==> config.mk <==
export PLATFORM = ihp-sg13g2
export DESIGN_NAME = instr_fetch_unit_flat
export DESIGN_NICKNAME = d
export VERILOG_FILES = /design/src/rtl/instr_fetch_unit_if.sv /design/src/rtl/instr_fetch_unit.sv /design/src/flat_wrapper.sv
export SDC_FILE = /design/constraint.sdc
export NUM_CORES = 1
export LEC_CHECK = 0
export ABC_AREA = 1
export BUFFER_PORTS_ARGS = -buffer_cell sg13g2_buf_2
export CAP_MARGIN = 30
export CORE_ASPECT_RATIO = 1.25
export CORE_MARGIN = 20
export CORE_UTILIZATION = 50
export DETAILED_ROUTE_END_ITERATION = 8
export HOLD_SLACK_MARGIN = 0.02
export PLACE_DENSITY = 0.75
export SYNTH_ARGS = -nofsm -noshare
export SYNTH_HDL_FRONTEND = slang
export SYNTH_SLANG_ARGS = --single-unit
==> constraint.sdc <==
create_clock -name clk -period 3.2 [get_ports clk]
set_clock_uncertainty 0.15 [all_clocks]
set_input_delay 0.48 -clock clk [delete_from_list [all_inputs] [get_ports clk]]
set_output_delay 0.48 -clock clk [all_outputs]
set_load 0.1 [all_outputs]
==> src/rtl/instr_fetch_unit_if.sv <==
// instr_fetch_unit_if: instruction-memory req/ack fetch bus.
// master = fetch unit, slave = instruction memory.
interface instr_fetch_unit_if;
  logic        imem_req;
  logic [31:0] imem_addr;
  logic        imem_ack;
  logic [31:0] imem_rdata;

  modport master (
    output imem_req,
    output imem_addr,
    input  imem_ack,
    input  imem_rdata
  );

  modport slave (
    input  imem_req,
    input  imem_addr,
    output imem_ack,
    output imem_rdata
  );
endinterface

==> src/rtl/instr_fetch_unit.sv <==
// instr_fetch_unit: PC owner and imem fetch FSM (FETCH -> WAIT -> ISSUE).
// Define FETCH_TIMEOUT_EN to abort fetches that see no ack within TIMEOUT cycles.
module instr_fetch_unit #(
  parameter logic [31:0] PC_RESET = 32'h0000_0000,
  parameter int          TIMEOUT  = 16
) (
  input  logic               clk,
  input  logic               reset,
  input  logic               PC_sel,
  input  logic               PC_lden,
  input  logic               instr_done,
  instr_fetch_unit_if.master imem,
  output logic [31:0]        instr,
  output logic               instr_valid,
  output logic [31:0]        pc_out,
  output logic               fetch_err
);

  typedef enum logic [1:0] {
    S_FETCH,
    S_WAIT,
    S_ISSUE
  } state_t;

  state_t      state_q, state_d;
  logic [31:0] pc_q, pc_d;
  logic [31:0] instr_q, instr_d;
  logic        valid_q, valid_d;
  logic        req_q, req_d;
  logic [31:0] br_off, next_pc;

  if (TIMEOUT < 1) begin : g_bad_timeout
    $error("TIMEOUT must be at least 1");
  end

`ifdef FETCH_TIMEOUT_EN
  localparam int CNT_W = $clog2(TIMEOUT + 1);
  logic [CNT_W-1:0] cnt_q, cnt_d;
  logic             err_q, err_d;
`endif

  // Branch offset is a signed word offset relative to pc+4.
  assign br_off  = PC_sel ?
                   {{14{instr_q[15]}}, instr_q[15:0], 2'b00} :
                   32'h0;
  assign next_pc = pc_q + 32'd4 + br_off;

  always_comb begin
    state_d = state_q;
    pc_d    = pc_q;
    instr_d = instr_q;
    valid_d = valid_q;
    req_d   = req_q;
`ifdef FETCH_TIMEOUT_EN
    cnt_d   = '0;
    err_d   = err_q;
`endif
    unique case (state_q)
      S_FETCH: begin
        req_d   = 1'b1;
        state_d = S_WAIT;
      end
      S_WAIT: begin
        if (imem.imem_ack) begin
          instr_d = imem.imem_rdata;
          valid_d = 1'b1;
          req_d   = 1'b0;
          state_d = S_ISSUE;
        end
`ifdef FETCH_TIMEOUT_EN
        else if (cnt_q == CNT_W'(TIMEOUT - 1)) begin
          instr_d = 32'h0;
          valid_d = 1'b1;
          req_d   = 1'b0;
          err_d   = 1'b1;
          state_d = S_ISSUE;
        end else begin
          cnt_d = cnt_q + CNT_W'(1);
        end
`endif
      end
      S_ISSUE: begin
        if (instr_done) begin
          valid_d = 1'b0;
          if (PC_lden) pc_d = next_pc;
          state_d = S_FETCH;
        end
      end
      default: state_d = S_FETCH;
    endcase
  end

  always_ff @(posedge clk) begin
    if (reset) begin
      state_q <= S_FETCH;
      pc_q    <= PC_RESET;
      instr_q <= 32'h0;
      valid_q <= 1'b0;
      req_q   <= 1'b0;
`ifdef FETCH_TIMEOUT_EN
      cnt_q   <= '0;
      err_q   <= 1'b0;
`endif
    end else begin
      state_q <= state_d;
      pc_q    <= pc_d;
      instr_q <= instr_d;
      valid_q <= valid_d;
      req_q   <= req_d;
`ifdef FETCH_TIMEOUT_EN
      cnt_q   <= cnt_d;
      err_q   <= err_d;
`endif
    end
  end

  assign imem.imem_req  = req_q;
  assign imem.imem_addr = pc_q;
  assign instr          = instr_q;
  assign instr_valid    = valid_q;
  assign pc_out         = pc_q;
`ifdef FETCH_TIMEOUT_EN
  assign fetch_err      = err_q;
`else
  assign fetch_err      = 1'b0;
`endif

endmodule

==> src/flat_wrapper.sv <==
// flat-port wrapper written by rule: the top's interface ports become plain ports
module instr_fetch_unit_flat 
#(
  parameter logic [31:0] PC_RESET = 32'h0000_0000,
  parameter int          TIMEOUT  = 16
)
  (clk, reset, PC_sel, PC_lden, instr_done, instr, instr_valid, pc_out, fetch_err, imem_imem_req, imem_imem_addr, imem_imem_ack, imem_imem_rdata);
  instr_fetch_unit_if imem_i ();
  input  logic clk;
  input  logic reset;
  input  logic PC_sel;
  input  logic PC_lden;
  input  logic instr_done;
  output logic [31:0] instr;
  output logic instr_valid;
  output logic [31:0] pc_out;
  output logic fetch_err;
  output wire logic [$bits(imem_i.imem_req)-1:0] imem_imem_req;
  output wire logic [$bits(imem_i.imem_addr)-1:0] imem_imem_addr;
  input wire logic [$bits(imem_i.imem_ack)-1:0] imem_imem_ack;
  input wire logic [$bits(imem_i.imem_rdata)-1:0] imem_imem_rdata;
  assign imem_imem_req = imem_i.imem_req;
  assign imem_imem_addr = imem_i.imem_addr;
  assign imem_i.imem_ack = imem_imem_ack;
  assign imem_i.imem_rdata = imem_imem_rdata;
  instr_fetch_unit #(.PC_RESET(PC_RESET), .TIMEOUT(TIMEOUT)) u_core (.clk(clk), .reset(reset), .PC_sel(PC_sel), .PC_lden(PC_lden), .instr_done(instr_done), .imem(imem_i), .instr(instr), .instr_valid(instr_valid), .pc_out(pc_out), .fetch_err(fetch_err));
endmodule
==> ihp-sg13g2_excerpts/config.mk <==
# Some lines of ihp-sg13g2/config.mk
# The design's config.mk overrides what is set with ?=.
export DONT_USE_CELLS += \
sg13g2_lgcp_1 \
sg13g2_sighold \
sg13g2_slgcp_1 \
sg13g2_dfrbp_2
export IO_PLACER_V ?= Metal2
export IO_PLACER_H ?= Metal3
export CORE_MARGIN ?= 17.5
export PLACE_DENSITY ?= 0.65
export MIN_ROUTING_LAYER    ?= Metal2
export MAX_ROUTING_LAYER    ?= Metal5
==> ihp-sg13g2_excerpts/tech.lef <==
# Some lines of ihp-sg13g2/lef/sg13g2_tech.lef
LAYER Metal2
  TYPE ROUTING ;
  DIRECTION VERTICAL ;
  PITCH 0.48 ;
  WIDTH 0.20 ;
END Metal2
LAYER Metal3
  TYPE ROUTING ;
  DIRECTION HORIZONTAL ;
  PITCH 0.42 ;
  WIDTH 0.20 ;
END Metal3
LAYER Metal4
  TYPE ROUTING ;
  DIRECTION VERTICAL ;
  PITCH 0.48 ;
  WIDTH 0.20 ;
END Metal4
LAYER Metal5
  TYPE ROUTING ;
  DIRECTION HORIZONTAL ;
  PITCH 0.42 ;
  WIDTH 0.20 ;
END Metal5
# Some lines of ihp-sg13g2/lef/sg13g2_stdcell.lef
SITE CoreSite
  CLASS CORE ;
  SIZE 0.48 BY 3.78 ;
END CoreSite
==> ihp-sg13g2_excerpts/setRC.tcl <==
# Some lines of ihp-sg13g2/setRC.tcl
# Resistance in kohm and capacitance in pF, per um of wire. Final timing uses extracted values instead.
set_layer_rc -layer Metal2 -resistance 2.53519E-03 -capacitance 1.69121E-04
set_layer_rc -layer Metal3 -resistance 1.54329E-03 -capacitance 1.82832E-04
set_layer_rc -layer Metal4 -resistance 6.31424E-04 -capacitance 1.66454E-04
set_layer_rc -layer Metal5 -resistance 6.84051E-04 -capacitance 8.57431E-05
set_wire_rc -signal -resistance 2.07259E-03 -capacitance 1.73072E-04
set_wire_rc -clock -resistance 2.48603E-03 -capacitance 1.44812E-04
==> ihp-sg13g2_excerpts/cells.lib <==
/* An excerpt, not the whole library; the values are those that the flow read. It holds, for a
   selection of cell families, the type with the most total area after synthesis of the first run.
   Some cells of the worst setup path after synthesis of the first run are included. Delay tables
   are given for some arcs of that path. Further tables are examples, with their first few index
   points only. Everything else is left out. */
/* ihp-sg13g2/lib/sg13g2_stdcell_typ_1p20V_25C.lib */
library (sg13g2_stdcell_typ_1p20V_25C) {
  delay_model : table_lookup;
  capacitive_load_unit (1,pf);
  leakage_power_unit : "1pW";
  time_unit : "1ns";
  voltage_unit : "1V";
  nom_temperature : 25;
  nom_voltage : 1.2;
  operating_conditions (sg13g2_stdcell_typ_1p20V_25C) {
    process : 1;
    temperature : 25;
    voltage : 1.2;
  }
  lu_table_template (TIMING_DELAY_7x7ds1) {
    variable_1 : input_net_transition;
    variable_2 : total_output_net_capacitance;
  }
  power_lut_template (passive_POWER_7x1ds1) {
    variable_1 : input_transition_time;
  }
  cell (sg13g2_a21oi_1) {
    area : 9.072;
    cell_leakage_power : 114.477;
    pin (Y) {
      direction : "output";
      function : "!((A1*A2)+B1)";
    }
    pin (A1) {
      direction : "input";
      capacitance : 0.00301392;
    }
    pin (A2) {
      direction : "input";
      capacitance : 0.00304949;
    }
    pin (B1) {
      direction : "input";
      capacitance : 0.00287829;
    }
  }
  cell (sg13g2_dfrbpq_1) {
    area : 48.9888;
    cell_leakage_power : 510.516;
    pin (Q) {
      direction : "output";
      function : "IQ";
    }
    pin (CLK) {
      direction : "input";
      capacitance : 0.00276968;
      internal_power () {
        rise_power (passive_POWER_7x1ds1) {
          index_1 ("0.0186, 0.0966");
          values ( \
            "0.0110468, 0.0106605" \
          );
        }
      }
    }
    pin (D) {
      direction : "input";
      capacitance : 0.00141962;
    }
    pin (RESET_B) {
      direction : "input";
      capacitance : 0.00508666;
    }
    ff (IQ,IQN) {
      clear : "RESET_B'";
      clocked_on : "CLK";
      next_state : "D";
    }
  }
  cell (sg13g2_nand2_2) {
    area : 10.8864;
    pin (Y) {
      direction : "output";
      function : "!(A*B)";
      timing () {
        related_pin : "B";
        timing_sense : negative_unate;
        timing_type : combinational;
        cell_rise (TIMING_DELAY_7x7ds1) {
          index_1 ("0.0186, 0.0966, 0.174, 0.3294, 0.6408, 1.263, 2.5074");
          index_2 ("0.001, 0.0468, 0.078, 0.1296, 0.216, 0.36, 0.6");
          values ( \
            "0.0246127, 0.0903247, 0.133784, 0.205462, 0.325464, 0.525477, 0.858124", \
            "0.0487727, 0.133504, 0.17829, 0.250165, 0.370137, 0.570481, 0.902809", \
            "0.0611994, 0.168046, 0.21761, 0.292105, 0.412426, 0.612261, 0.945095", \
            "0.0776601, 0.22231, 0.28416, 0.370306, 0.49817, 0.700453, 1.03333", \
            "0.0970966, 0.301209, 0.384331, 0.496352, 0.649772, 0.871069, 1.21215", \
            "0.117837, 0.402762, 0.52099, 0.672913, 0.87744, 1.15228, 1.53852", \
            "0.135257, 0.528177, 0.697817, 0.918504, 1.20165, 1.57283, 2.06489" \
          );
        }
      }
    }
    pin (A) {
      direction : "input";
      capacitance : 0.00559162;
    }
    pin (B) {
      direction : "input";
      capacitance : 0.00571313;
    }
  }
  cell (sg13g2_nor2b_2) {
    area : 12.7008;
    pin (Y) {
      direction : "output";
      function : "!(A+!B_N)";
      timing () {
        related_pin : "B_N";
        timing_sense : positive_unate;
        timing_type : combinational;
        cell_rise (TIMING_DELAY_7x7ds1) {
          index_1 ("0.0186, 0.0966, 0.174, 0.3294, 0.6408, 1.263, 2.5074");
          index_2 ("0.001, 0.0468, 0.078, 0.1296, 0.216, 0.36, 0.6");
          values ( \
            "0.0785573, 0.213982, 0.30378, 0.452294, 0.700361, 1.11411, 1.80351", \
            "0.116584, 0.252127, 0.34221, 0.490906, 0.739416, 1.15316, 1.84362", \
            "0.14183, 0.278166, 0.368214, 0.51686, 0.765546, 1.17908, 1.86885", \
            "0.178896, 0.316831, 0.406917, 0.555457, 0.803968, 1.21797, 1.90772", \
            "0.230183, 0.372619, 0.462722, 0.611102, 0.859727, 1.27363, 1.96328", \
            "0.299348, 0.451771, 0.541562, 0.690273, 0.938432, 1.35275, 2.04218", \
            "0.39223, 0.563752, 0.653312, 0.801278, 1.05065, 1.46385, 2.15312" \
          );
        }
      }
    }
    pin (A) {
      direction : "input";
      capacitance : 0.00567165;
    }
    pin (B_N) {
      direction : "input";
      capacitance : 0.00268047;
    }
  }
  cell (sg13g2_o21ai_1) {
    area : 9.072;
    cell_leakage_power : 126.64;
    pin (Y) {
      direction : "output";
      function : "!((A1+A2)*B1)";
    }
    pin (A1) {
      direction : "input";
      capacitance : 0.00337155;
    }
    pin (A2) {
      direction : "input";
      capacitance : 0.0033406;
    }
    pin (B1) {
      direction : "input";
      capacitance : 0.00320963;
    }
  }
  cell (sg13g2_xnor2_1) {
    area : 14.5152;
    cell_leakage_power : 194.767;
    pin (Y) {
      direction : "output";
      function : "!(A^B)";
    }
    pin (A) {
      direction : "input";
      capacitance : 0.00562179;
    }
    pin (B) {
      direction : "input";
      capacitance : 0.00508831;
    }
  }
}
Word level (Yosys, flattened, before mapping)

Index checks and enable logic that the tools add are counted.

Logic and storage cells: 28
Output and inout bits: 99
Register bits after elaboration: 68
Bits of input ports: 38

Equal/unequal tests: 4
Reduce and logical (&&, ||, !) cells: 8
Mux-type cells: 9
Add/sub/neg operators: 2

Operator list:

| operator              | count |
|---|---|
| $add 32x3->32 const B | 1 |
| $add 32x32->32        | 1 |
| $mux 32               | 1 |
| $pmux 2 s3            | 1 |
| $reduce_and 2->1      | 3 |
| $reduce_and 3->1      | 2 |
| $mux 2                | 2 |
| $ne 2x2->1 const B    | 2 |
| $pmux 1 s2            | 2 |
| $reduce_bool 2->1     | 2 |
| $mux 1                | 3 |
| $eq 2x1->1 const B    | 1 |
| $eq 2x2->1 const B    | 1 |
| $logic_not 2->1       | 1 |

Longest topological paths before layout

Gate-level depths: netlist of the first run.

Depth in word-level cells: 3
Mapped depth: 31
Depth with buffers taken out: 30

Least setup slack after synthesis of the first run

Ideal clock, no wire load.

Path type: input to register
Start: input port PC_sel
End: register u_core.pc_q[31], in the netlist u_core.imem.imem_addr[31]
Buffers on the path: 2
Setup time: 0.119 ns
Path slack: 0.621 ns
Required time: 2.931 ns
Arrival time: 2.310 ns
Stages: 28
Cells stage by stage: buf_16 -> buf_16 -> nand3_1 -> nand2_2 -> xor2_1 -> nand4_1 -> nand2_2 -> nand3_1 -> nand2_2 -> nand2_2 -> nand2_2 -> nand2_2 -> nand2_2 -> nand2_2 -> nand2_2 -> nand2_2 -> nand2_2 -> nand2_2 -> nand2_2 -> nand2_2 -> nand2_2 -> nand2_2 -> nand2_2 -> nand3_1 -> nand2_2 -> nand2_2 -> nand2b_2 -> nor2b_2

Cells in the longest elaborated chain, start to end: 2

Ends and longest elaborated chain:

| what                 | line                    | source |
|---|---|---|
| start, declared      | flat_wrapper.sv:11      | `input logic PC_sel;` |
| $mux 32              | instr_fetch_unit.sv:43  | `assign br_off = PC_sel ?` |
| $add 32x32->32       | instr_fetch_unit.sv:46  | `assign next_pc = pc_q + 32'd4 + br_off;` |
| end signal, assigned | instr_fetch_unit.sv:106 | `pc_q <= pc_d;` |
| end, declared        | instr_fetch_unit.sv:26  | `logic [31:0] pc_q, pc_d;` |

Every way passes these cells.
A chain may end at the register's enable or synchronous reset.

Worst setup path after layout of the first run

Ends and elaborated chain as after synthesis.

Use of the excerpt's cells after synthesis of the first run

Instances and area:

| cell type                     | count | total area (µm²) |
|---|---|---|
| dfrbpq_1                      | 66    | 3233.3 |
| o21ai_1                       | 79    | 716.7 |
| a21oi_1                       | 74    | 671.3 |
| xnor2_1                       | 34    | 493.5 |
| nand2_2                       | 29    | 315.7 |
| nor2b_2                       | 1     | 12.7 |
| types not in the excerpt (21) | 296   | 2347.7 |
| all cells                     | 579   | 7790.9 |

Cell delays on the worst setup path before layout of the first run

Ideal clock, no wire load.

Path type: input to register
Input arrival: 0.4800 ns

Arcs:

| cell type      | pins   | edges      | input transition (ns) | output load (pF) | cell delay (ns) |
|---|---|---|---|---|---|
| buf_16         | A->X   | rise->rise | 0.0000                | 0.0388           | 0.0545 |
| buf_16         | A->X   | rise->rise | 0.0228                | 0.0307           | 0.0639 |
| nand3_1        | C->Y   | rise->fall | 0.0218                | 0.0170           | 0.1553 |
| nand2_2        | B->Y   | fall->rise | 0.2317                | 0.0110           | 0.0937 |
| xor2_1         | B->X   | rise->rise | 0.0717                | 0.0119           | 0.1594 |
| nand4_1        | D->Y   | rise->fall | 0.1404                | 0.0055           | 0.1559 |
| nand2_2        | A->Y   | fall->rise | 0.1093                | 0.0080           | 0.0549 |
| nand3_1        | A->Y   | rise->fall | 0.0436                | 0.0055           | 0.0802 |
| nand2_2        | A->Y   | fall->rise | 0.0786                | 0.0109           | 0.0530 |
| nand2_2        | A->Y   | rise->fall | 0.0433                | 0.0055           | 0.0449 |
| nand2_2        | A->Y   | fall->rise | 0.0352                | 0.0109           | 0.0398 |
| nand2_2        | A->Y   | rise->fall | 0.0392                | 0.0055           | 0.0437 |
| [4 not listed] | n/a    | n/a        | n/a                   | n/a              | n/a |
| nand2_2        | A->Y   | fall->rise | 0.0436                | 0.0109           | 0.0424 |
| nand2_2        | A->Y   | rise->fall | 0.0471                | 0.0055           | 0.0460 |
| nand2_2        | A->Y   | fall->rise | 0.0343                | 0.0139           | 0.0442 |
| nand2_2        | A->Y   | rise->fall | 0.0513                | 0.0055           | 0.0473 |
| nand2_2        | A->Y   | fall->rise | 0.0350                | 0.0109           | 0.0398 |
| nand2_2        | A->Y   | rise->fall | 0.0457                | 0.0083           | 0.0523 |
| nand2_2        | A->Y   | fall->rise | 0.0438                | 0.0110           | 0.0425 |
| nand3_1        | A->Y   | rise->fall | 0.0548                | 0.0083           | 0.1020 |
| nand2_2        | B->Y   | fall->rise | 0.1504                | 0.0086           | 0.0740 |
| nand2_2        | A->Y   | rise->fall | 0.0543                | 0.0055           | 0.0482 |
| nand2b_2       | B->Y   | fall->rise | 0.0382                | 0.0027           | 0.0276 |
| nor2b_2        | B_N->Y | rise->rise | 0.0405                | 0.0014           | 0.0904 |

Arrival time: 2.3100 ns
Required time: 2.9306 ns
Path slack: 0.6207 ns

==> results.md, run 1 <==
* Status: finished with violations
* Failing checks: max-fanout violations
* Critical path arrival at 2.65 ns
* Core area at 15200 um^2
* Fin. max-slew vios at 0
* Max clock buf depth at 2
* Routed WL per cell at 20.1 um
* WL Metal4 at 369 um
* Cts hold-fix bufs at 0
* Routed via count at 3869
* CP max stage cell: nand3_1
* Clock transition at path regs at 0.03 ns
* Mean Syn Cell Area at 13.5 um^2
* Leading area contributor after synthesis: dfrbpq_1
* Mapped Area at 7790 um^2
* # IOs at 137
* TritonCTS clock tree: built
* Worst vdd ir at 0.00558 V
* Layout Nets at 806
* RSZ-0062 raised after global routing: no
* Switching Fraction at 23.8%
* Std cell rows at 36
* CTS Buf Count at 17
* Initial Util at 51.4%
* Antenna violations before repair at 0
* Die width at 152 um
* FF/Latch Area at 3230 um^2
* Yosys top cell area share at 41.5%
* LEAKAGE at 388 nW
* Ys Warns at 1
* Number of diodes at 0
* Worst R2R Setup Slack at 0.76 ns
* CTS resizes at 0
* Layout cell share with drive strength beyond 1 at 23.5%
* Period utilization at 80.7%
* Final setup margin at 0.617 ns
* Min-Delay Endpoint: u_core.imem.imem_req
* PD cells at 221 nW/um^2
* Clock group share of total power at 30.0%
* Placed instance count at 749
* Max-fanout violation count at 1
* Htree depth at 4
* Non-Filler Instances at 780
* Final hold violations at 0
* Sw Pwr at 507 uW
* # fillers at 830
* Multi-input logic area at 3610 um^2
* Final Core Density at 63.7%
* Flop pwr share at 55.5%
* Hold path depth at 2
* Drt total wl at 15700 um
* Slowest stage delay, CP at 0.20 ns
* Critical path endpoint category: flop
* Critical path class: in2reg
* Clk Latency, worst-skew pair at 0.33 ns
* Layout Area Growth over Synthesis at 23.8%
* Worst path most repeated cell: nand2_2
* Hold_sp: u_core.imem.imem_req
* Worst setup SP type: primary input
* ANT nets after route at 0
* CTS sink count at 66
* Worst EP required at 3.27 ns
* Cell count after synthesis at 579
* I/O Buffers at 131
* Reg2Reg Depth at 26
* Vias in the first global route at 3803
* Post-synthesis register bit count at 66
* Gr ovfl total at 0
* Initial DRT Pass Iterations at 4
* Worst min path class: reg2reg
* Root buf cell: buf_4
* Min Tclk post-route at 2.58 ns
* DRC Markers at 0
* Max Used Layer: Metal4
* Synth top area cells: dfrbpq_1 42%, o21ai_1 9.2%, a21oi_1 8.6%, xnor2_1 6.3%, inv_1 5.3%
* Metal2 wire length at 8770 um
* First-pass GRT wire length at 24600 um
* Die area at 27200 um^2
* Final GP Congestion at 0.582
* Critical R2R Capture: u_core.imem.imem_addr[31]
* Worst r2r src: u_core.imem.imem_addr[8]
* Drt via density at 4.96
* Metal3 wire len at 6570 um
* HPWL Detailed at 13000 um
* Setup slack at placement at 0.316 ns
* Slew headroom at 90.1%
* Internal Power at 1.62 mW
* Hold slack at 0.147 ns
* Post-synthesis sequential area ratio at 41.5%
* Post-CTS Setup Repair Bufs at 0
* Setup-violating endpoint count in the final report at 0
* Max capacitance violation total at 0
* Actual slew at the worst max-slew pin at 0.249 ns
* CP Max Fanout at 7
* Die Span Y at 180 um
* Setup TNS at 0 ns
* Combinational share of power at 14.6%
* Iter 0 DRT Violations at 171
* Total Routing Usage GR at 8.02%
* Tap Count at 0
* Pin count of the biggest net entering global routing at 17
* Fmax at 387 MHz
* Unique cell type count in the Yosys netlist at 27
registers in the layout (all words and copies together) (netlist names):
name,flops
u_core.imem.imem_req,1
u_core.imem.imem_addr,30
u_core.instr_valid,1
u_core.state_q,2
u_core.instr,32
layout by cell type, fill, tap and decap left out, drive strengths merged:
cell and count:
nand3 16, nand4 1, a22oi 4, inv 90
tielo 5, nor3 11, nor2b 10, nand2 67
xor2 16, a21o 1, o21ai 79, buf 178
tiehi 66, and3 1, xnor2 34, nand2b 10
dfrbpq 66, and2 3, nor2 47, nand3b 1
a21oi 74
area by class of cell:
cell class	instances	area share, %
inverter	76	4.29
sequential	66	33.5
clock buffer	17	4.06
tie	71	5.34
timing repair buffer	161	14.6
multi-input combinational	375	37.4
clock inverter	14	0.790
routing by layer:
| metal | vias up | track usage [%] |
|---|---|---|
| Metal1 | 2193 | - |
| Metal2 | 1625 | 21.4 |
| Metal3 | 51 | 12.0 |
| Metal4 | 0 | 0 |
| Metal5 | - | 0 |
power by group through the flow:
stage	sequential (mW)	clock (mW)	combinational, mW
2_1_floorplan	1.31	0	0.128
3_3_place_gp	1.19	0	0.305
3_5_place_dp	1.19	0	0.309
4_1_cts	1.18	0.654	0.310
5_1_grt	1.18	0.690	0.330
6_report	1.18	0.638	0.310
cell families (layout without fill, tap and decap cells):
group,Yosys count,count (layout),share of synthesized area (%)
simple gates,167,167,18.4
compound gates,158,158,18.5
buf+inv,136,268,12.0
flops,66,66,41.5
xor+xnor,50,50,9.32
other cells,2,71,0.186
critical path, delay by kind of cell:
family / cells / cell delay, ns
buf+inv: 2 / 0.23
xor+xnor: 1 / 0.16
simple gates: 25 / 1.76
cell usage after synthesis:
cell type  number
o21ai_1        79
inv_1          76
a21oi_1        74
dfrbpq_1       66
buf_1          55
nor2_1         47
nand2_1        38
xnor2_1        34
nand2_2        29
nand3_1        16
xor2_1         16
nor3_1         11
nor2b_1         9
nand2b_1        8
a22oi_1         4
and2_1          3
buf_16          2
buf_2           2
nand2b_2        2
a21o_1          1
and3_1          1
buf_4           1
nand3b_1        1
nand4_1         1
nor2b_2         1
tiehi           1
tielo           1
through the flow:
| stage | cell area (um^2) | power, mW |
|---|---|---|
| floorplan | 8290 | 1.44 |
| global placement | 9180 | 1.50 |
| detailed placement | 9180 | 1.50 |
| CTS | 9650 | 2.15 |
| global route | 9650 | 2.20 |
| finish | 9650 | 2.13 |
worst max path at each step:
stage                                 to  depth (start not counted)    from  slack (ns)
6_report       u_core.imem.imem_addr[31]                         28  PC_sel        0.62
3_5_place_dp   u_core.imem.imem_addr[31]                         28  PC_sel        0.32
2_1_floorplan  u_core.imem.imem_addr[31]                         28  PC_sel        0.62
5_1_grt        u_core.imem.imem_addr[30]                         28  PC_sel        0.33
4_1_cts        u_core.imem.imem_addr[31]                         28  PC_sel        0.63
3_3_place_gp   u_core.imem.imem_addr[31]                         28  PC_sel        0.43
Note: power is estimated with default switching activity, not from simulation.
==> run 2: changes to the inputs <==
--- a/config.mk
+++ b/config.mk
@@ -5,7 +5,7 @@
 export SDC_FILE = /design/constraint.sdc
 export NUM_CORES = 1
 export LEC_CHECK = 0
-export ABC_AREA = 1
+export ABC_AREA = 0
 export BUFFER_PORTS_ARGS = -buffer_cell sg13g2_buf_2
 export CAP_MARGIN = 30
 export CORE_ASPECT_RATIO = 1.25
==> constraint.sdc (replaced) <==
create_clock -name clk -period 2.15 [get_ports clk]
set_clock_uncertainty 0.15 [all_clocks]
set_input_delay 0.3225 -clock clk [delete_from_list [all_inputs] [get_ports clk]]
set_output_delay 0.3225 -clock clk [all_outputs]
set_load 0.1 [all_outputs]
==> results.md, run 2 <==
* CTS sink count at 66 (unchanged)
* Synth top area cells: dfrbpq_1 32%, nand2_1 9.2%, a21oi_1 6.9%, buf_1 6.3%, xnor2_1 5.8%
* Layout Area Growth over Synthesis at 29.1%
* Drt total wl at 23100 um (+47%)
* PD cells at 288 nW/um^2 (+30%)
* Failing checks: max-fanout violations
* Die Span Y at 198 um (+10%)
* Number of flip-flops in the largest register at 32 (unchanged)
* LEAKAGE at 477 nW (+23%)
* Fin. max-slew vios at 0 (unchanged)
* DRC Markers at 0 (unchanged)
* Number of diodes at 0 (unchanged)
* Worst R2R Setup Slack at 0.04 ns (-0.72 ns)
* Yosys top cell area share at 32.4% (-9.1 points)
* Mapped Area at 9960 um^2 (+28%)
* Worst vdd ir at 0.00861 V (+54%)
* Final GP Congestion at 0.560 (-3.9%)
* Routed WL per cell at 21.9 um (+8.7%)
* Synth Flop Type: dfrbpq_1
* Core area at 19500 um^2 (+29%)
* Most frequent cells in the layout: 141 x buf_2, 127 x buf_1, 125 x nand2_1, 76 x a21oi_1, 66 x tiehi
* # fillers at 1073 (+29%)
* Hold_sp: imem_imem_rdata[22]
* Final setup margin at 0.0363 ns (-0.581 ns)
* Worst setup SP type: flop
* Setup TNS at 0 ns (unchanged)
* Status: finished with violations
* Iter 0 DRT Violations at 347 (+100%)
* Die width at 166 um (+9.6%)
* Most common cell after layout, fill and taps aside: buf_2
* Post-synthesis register bit count at 66 (unchanged)
* Setup slack at placement at -0.121 ns (-0.437 ns)
* Leading area contributor after synthesis: dfrbpq_1
* Routed via count at 5773 (+49%)
* Critical path class: reg2reg
* Die area at 32900 um^2 (+21%)
* Ys Warns at 1 (unchanged)
* Drt via density at 5.46 (+10%)
* Most common cell in the netlist: nand2_1
* Setup-violating endpoint count in the final report at 0 (unchanged)
* First-pass GRT wire length at 35900 um (+46%)
* Vias in the first global route at 5493 (+44%)
* HPWL Detailed at 17900 um (+37%)
* Pin count of the biggest net entering global routing at 17 (unchanged)
* Std cell rows at 41 (+14%)
* Period utilization at 98.3%
* ANT nets after route at 0 (unchanged)
* TritonCTS clock tree: built
* Max capacitance violation total at 0 (unchanged)
* Placement Cell Area at 11800 um^2 (+28%)
* Unique cell type count in the Yosys netlist at 33 (+22%)
* Final hold violations at 0 (unchanged)
* Clk Latency, worst-skew pair at 0.30 ns (-0.03 ns)
* Critical path arrival at 2.14 ns (-0.51 ns)
* Min Tclk post-route at 2.11 ns
* Post-route cell area at 12900 um^2 (+33%)
* Critical R2R Capture: u_core.imem.imem_addr[27]
* I/O Buffers at 131 (unchanged)
* Htree depth at 4 (unchanged)
* Worst min path class: in2reg
* Root buf cell: buf_8
* Initial Util at 51.1% (-0.29 points)
* Total Routing Usage GR at 9.41% (+1.4 points)
* Critical path endpoint category: flop
* Initial DRT Pass Iterations at 5 (+1)
* # IOs at 137 (unchanged)
* Gr ovfl total at 0 (unchanged)
* Layout cell share with drive strength beyond 1 at 18.5% (-4.9 points)
* Hold path depth at 3 (+1)
* Antenna violations before repair at 0 (unchanged)
* Slew headroom at 86.0% (-4.1 points)
* RSZ-0062 raised after global routing: yes
* Worst EP required at 2.18 ns (-1.09 ns)
* Max clock buf depth at 2 (unchanged)
* Tap Count at 0 (unchanged)
* Max-fanout violation count at 1 (unchanged)
* Fmax at 473 MHz
* Post-synthesis sequential area ratio at 32.4% (-9.1 points)
* Cell count after synthesis at 785 (+36%)
* Layout Nets at 1083 (+34%)
* Mean Syn Cell Area at 12.7 um^2 (-5.7%)
* Min-Delay Endpoint: u_core.instr[22]
* CP Max Fanout at 5 (-2)
* Actual slew at the worst max-slew pin at 0.352 ns (+0.102 ns)
* Reg2Reg Depth at 13 (-50%)
* CTS Buf Count at 17 (unchanged)
* Top cells by count, synth: 126 x nand2_1, 86 x buf_1, 76 x a21oi_1, 66 x dfrbpq_1, 60 x o21ai_1
* Clock transition at path regs at 0.03 ns (about the same)
* Worst r2r src: u_core.instr[1]
-- run 2: power breakdown --
group | internal [mW] | switching, mW
clock | 1.13 | 0.478
combinational | 0.102 | 0.259
sequential | 1.71 | 0.0213
-- run 2: critical path, cell delays in order, from the launching register on --
cell and delay [ns]:
dfrbpq_2 0.20, or2_1 0.12, a22oi_1 0.14, buf_1 0.10
a221oi_1 0.09, o21ai_1 0.16, a21o_1 0.17, o21ai_1 0.12
a221oi_1 0.17, buf_4 0.15, buf_1 0.08, mux2_1 0.18
nor3_2 0.08, a21o_1 0.08
-- run 2: kinds of logic after synthesis --
family / synth area share, %
AND/OR/NAND/NOR: 29.4
other: 0.146
flip-flops: 32.4
multiplexers: 3.10
buffers and inverters: 10.5
AO/OA/AOI/OAI: 17.2
XOR/XNOR: 7.28
-- run 2: repair_timing --
action,in CTS,in global routing
gates resized for setup,0,9
hold buffers,1,4
setup buffers,0,21
endpoints found under the setup margin,0,15
endpoints found under the hold margin,1,4
-- run 2: how the worst max path moves through the flow --
stage	slack (ns)	cells after the start	from	to
finish	0.04	13	u_core.instr[1]	u_core.imem.imem_addr[27]
global route	-0.13	11	u_core.instr[2]	u_core.imem.imem_addr[26]
CTS	0.03	11	u_core.imem.imem_addr[2]	u_core.imem.imem_addr[26]
detailed placement	-0.12	12	PC_sel	u_core.imem.imem_addr[26]
global placement	-0.09	13	PC_sel	u_core.imem.imem_addr[26]
floorplan	-0.001	12	u_core.instr[1]	u_core.imem.imem_addr[25]
-- run 2: area by class of cell --
class	count	area (um^2)	share of cell area (%)
Sequential cell	66	3280	25.5
Clock buffer	17	749	5.82
Tie cell	71	515	4.01
Multi-Input combinational cell	582	5690	44.2
Clock inverter	14	76.2	0.592
Timing Repair Buffer	279	2410	18.7
Inverter	28	152	1.18
-- run 2: through the flow --
step / util, % / cells / power (mW) / hold slack, ns
after global routing: 66.0 / 1057 / 3.81 / 0.0233
after detailed placement: 60.4 / 1001 / 2.10 / 0.140
after CTS: 64.7 / 1033 / 3.73 / 0.0237
after global placement: 60.4 / 1001 / 2.09 / 0.136
after floorplan: - / 854 / 2.00 / 0.124
final: 66.0 / 1057 / 3.70 / 0.0416
-- run 2: per-layer routing --
| metal | up-vias | track usage, % | wire length [um] |
|---|---|---|---|
| Metal3 | 152 | 12.9 | 9090 |
| Metal4 | 0 | 0.360 | 793 |
| Metal5 | - | 0 | 0 |
| Metal1 | 3098 | - | - |
| Metal2 | 2523 | 26.1 | 13200 |
==> run 3: changes to the inputs <==
--- a/config.mk
+++ b/config.mk
@@ -10,10 +10,10 @@
 export CAP_MARGIN = 30
 export CORE_ASPECT_RATIO = 1.25
 export CORE_MARGIN = 20
-export CORE_UTILIZATION = 50
+export CORE_UTILIZATION = 51
 export DETAILED_ROUTE_END_ITERATION = 8
 export HOLD_SLACK_MARGIN = 0.02
-export PLACE_DENSITY = 0.75
+export PLACE_DENSITY = 0.77
 export SYNTH_ARGS = -nofsm -noshare
 export SYNTH_HDL_FRONTEND = slang
 export SYNTH_SLANG_ARGS = --single-unit
==> results.md, run 3 (same netlist as run 2, synthesis figures left out) <==
* Worst Setup SP: u_core.imem.imem_addr[2]
* Critical path endpoint category: flop
* Layout cell share with drive strength beyond 1 at 18.7% (+0.18 points)
* Core area at 18900 um^2 (-3.2%)
* Slew headroom at 89.3% (+3.3 points)
* Final hold violations at 0 (unchanged)
* PD cells at 288 nW/um^2 (+0.20%)
* Clock group share of total power at 43.4% (about the same)
* Max-fanout violation count at 1 (unchanged)
* Post-route cell area at 12800 um^2 (-0.48%)
* Max clock buf depth at 2 (unchanged)
* Layout Nets at 1078 (-0.46%)
* Worst vdd ir at 0.00503 V (-42%)
* Metal2 wire length at 12600 um (-4.6%)
* LEAKAGE at 439 nW (-8.0%)
* Status: finished with violations
* Die Span Y at 196 um (-0.79%)
* Critical R2R Capture: u_core.imem.imem_addr[24]
* # fillers at 1025 (-4.5%)
* Gr ovfl total at 0 (unchanged)
* Hold path depth at 2 (-1)
* Fin. max-slew vios at 0 (unchanged)
* Critical path class: reg2reg
* Layout Area Growth over Synthesis at 28.5%
* Critical path arrival at 2.16 ns (+0.02 ns)
* Metal3 wire len at 8940 um (-1.6%)
* I/O Buffers at 131 (unchanged)
* Drt via density at 5.44 (-0.46%)
* Initial Util at 52.8% (+1.7 points)
* Root buf cell: buf_8
* Placement Cell Area at 11800 um^2 (+0.46%)
* Most common cell after layout, fill and taps aside: buf_2
* Die width at 165 um (-0.75%)
* Period utilization at 99.7% (+1.3 points)
* Number of flip-flops in the largest register at 32 (unchanged)
* Clk Latency, worst-skew pair at 0.30 ns (about the same)
* Hold_sp: reset
* Iter 0 DRT Violations at 327 (-5.8%)
* Non-Filler Instances at 1052 (-0.47%)
* Min-Delay Endpoint: u_core.imem.imem_addr[28]
* CP Max Fanout at 6 (+1)
* Number of diodes at 0 (unchanged)
* Antenna violations before repair at 0 (unchanged)
* Flop pwr share at 46.9% (about the same)
* Worst setup SP type: flop
* Internal Power at 2.94 mW (about the same)
* Failing checks: max-fanout violations
* Fmax at 467 MHz (-1.4%)
* Sw Pwr at 749 uW (-1.2%)
* Htree depth at 4 (unchanged)
* Switching Fraction at 20.3% (-0.19 points)
* Placed instance count at 1008 (+0.70%)
* Reg2Reg Depth at 11 (-2)
* Setup-violating endpoint count in the final report at 0 (unchanged)
* Total Routing Usage GR at 9.29% (-0.12 points)
* HPWL Detailed at 17800 um (-0.44%)
* Combinational share of power at 9.7% (about the same)
* Routed via count at 5719 (-0.94%)
* First-pass GRT wire length at 34900 um (-2.6%)
* TritonCTS clock tree: built
* Clock transition at path regs at 0.03 ns (about the same)
* CTS Buf Count at 17 (unchanged)
* DRC Markers at 0 (unchanged)
* Min Tclk post-route at 2.14 ns (+0.0290 ns)
* RSZ-0062 raised after global routing: yes
* Most frequent cells in the layout: 141 x buf_2, 125 x nand2_1, 125 x buf_1, 74 x a21oi_1, 66 x tiehi
* Std cell rows at 40 (-2.4%)
* Worst EP required at 2.17 ns (about the same)
* Actual slew at the worst max-slew pin at 0.269 ns (-0.0824 ns)
* # IOs at 137 (unchanged)
* Worst min path class: in2reg
* Worst R2R Setup Slack at 0.007 ns (-0.03 ns)
* Max capacitance violation total at 0 (unchanged)
* Worst r2r src: u_core.imem.imem_addr[2]
* Pin count of the biggest net entering global routing at 17 (unchanged)
* ANT nets after route at 0 (unchanged)
* Initial DRT Pass Iterations at 4 (-1)
* Routed WL per cell at 21.2 um (-2.9%)
* Final GP Congestion at 0.542 (-3.2%)
* WL Metal4 at 759 um (-4.3%)
* CTS sink count at 66 (unchanged)
* Tap Count at 0 (unchanged)
* Die area at 32400 um^2 (-1.5%)
* Total power at 3.69 mW (-0.28%)
* Drt total wl at 22300 um (-3.4%)
* Vias in the first global route at 5473 (-0.36%)
run 3: per-layer routing:
metal	global-route usage (%)	share of wire [%]	vias up
Metal5	0	0	-
Metal4	0.136	3.4	0
Metal3	13.5	40	131
Metal2	24.6	57	2499
Metal1	-	-	3089
run 3: critical path: stages, from the launching register on:
cell	delay, ns
dfrbpq_2	0.20
or2_1	0.12
a22oi_1	0.15
a21oi_2	0.11
or4_1	0.23
nand4_1	0.08
nand3_1	0.16
a221oi_1	0.26
buf_8	0.15
mux2_1	0.18
or3_1	0.15
a21oi_1	0.07
run 3: worst max path at each step:
stage / end / slack (ns) / depth (start not counted)
after CTS: u_core.imem.imem_addr[25] / 0.03 / 11
final: u_core.imem.imem_addr[24] / 0.007 / 11
after detailed placement: u_core.imem.imem_addr[25] / -0.15 / 14
after global placement: u_core.imem.imem_addr[26] / -0.10 / 12
after floorplan: u_core.imem.imem_addr[25] / -0.001 / 12
after global routing: u_core.imem.imem_addr[24] / -0.1 / 11
run 3: repair_timing:
item,CTS,global route
endpoints found under the setup margin,0,12
gates resized for setup,0,9
setup buffers,0,11
hold buffers,0,2
endpoints found under the hold margin,0,2
run 3: cell type report:
cell class | count | area [um^2] | share of cell area [%]
Clock buffer | 17 | 749 | 5.85
Clock inverter | 14 | 76.2 | 0.595
Inverter | 28 | 152 | 1.19
Multi-Input combinational cell | 582 | 5690 | 44.5
Sequential cell | 66 | 3280 | 25.6
Tie cell | 71 | 515 | 4.02
Timing Repair Buffer | 274 | 2340 | 18.3
run 3: stage by stage:
stage | TNS [ns] | worst slack [ns] | hold slack (ns) | util, %
floorplan | -0.00146 | -0.00146 | 0.124 | -
global placement | -0.802 | -0.104 | 0.137 | 62.7
detailed placement | -1.42 | -0.147 | 0.142 | 62.7
CTS | 0 | 0.0274 | 0.0231 | 67.0
global route | -0.648 | -0.0962 | 0.0213 | 67.9
finish | 0 | 0.00730 | 0.0407 | 67.9
run 3: power by group through the flow:
stage	logic (mW)	registers, mW	clock network, mW
after floorplan	0.162	1.84	0
after global placement	0.349	1.74	0
after detailed placement	0.353	1.75	0
after CTS	0.354	1.73	1.63
after global routing	0.388	1.73	1.68
final	0.360	1.73	1.60
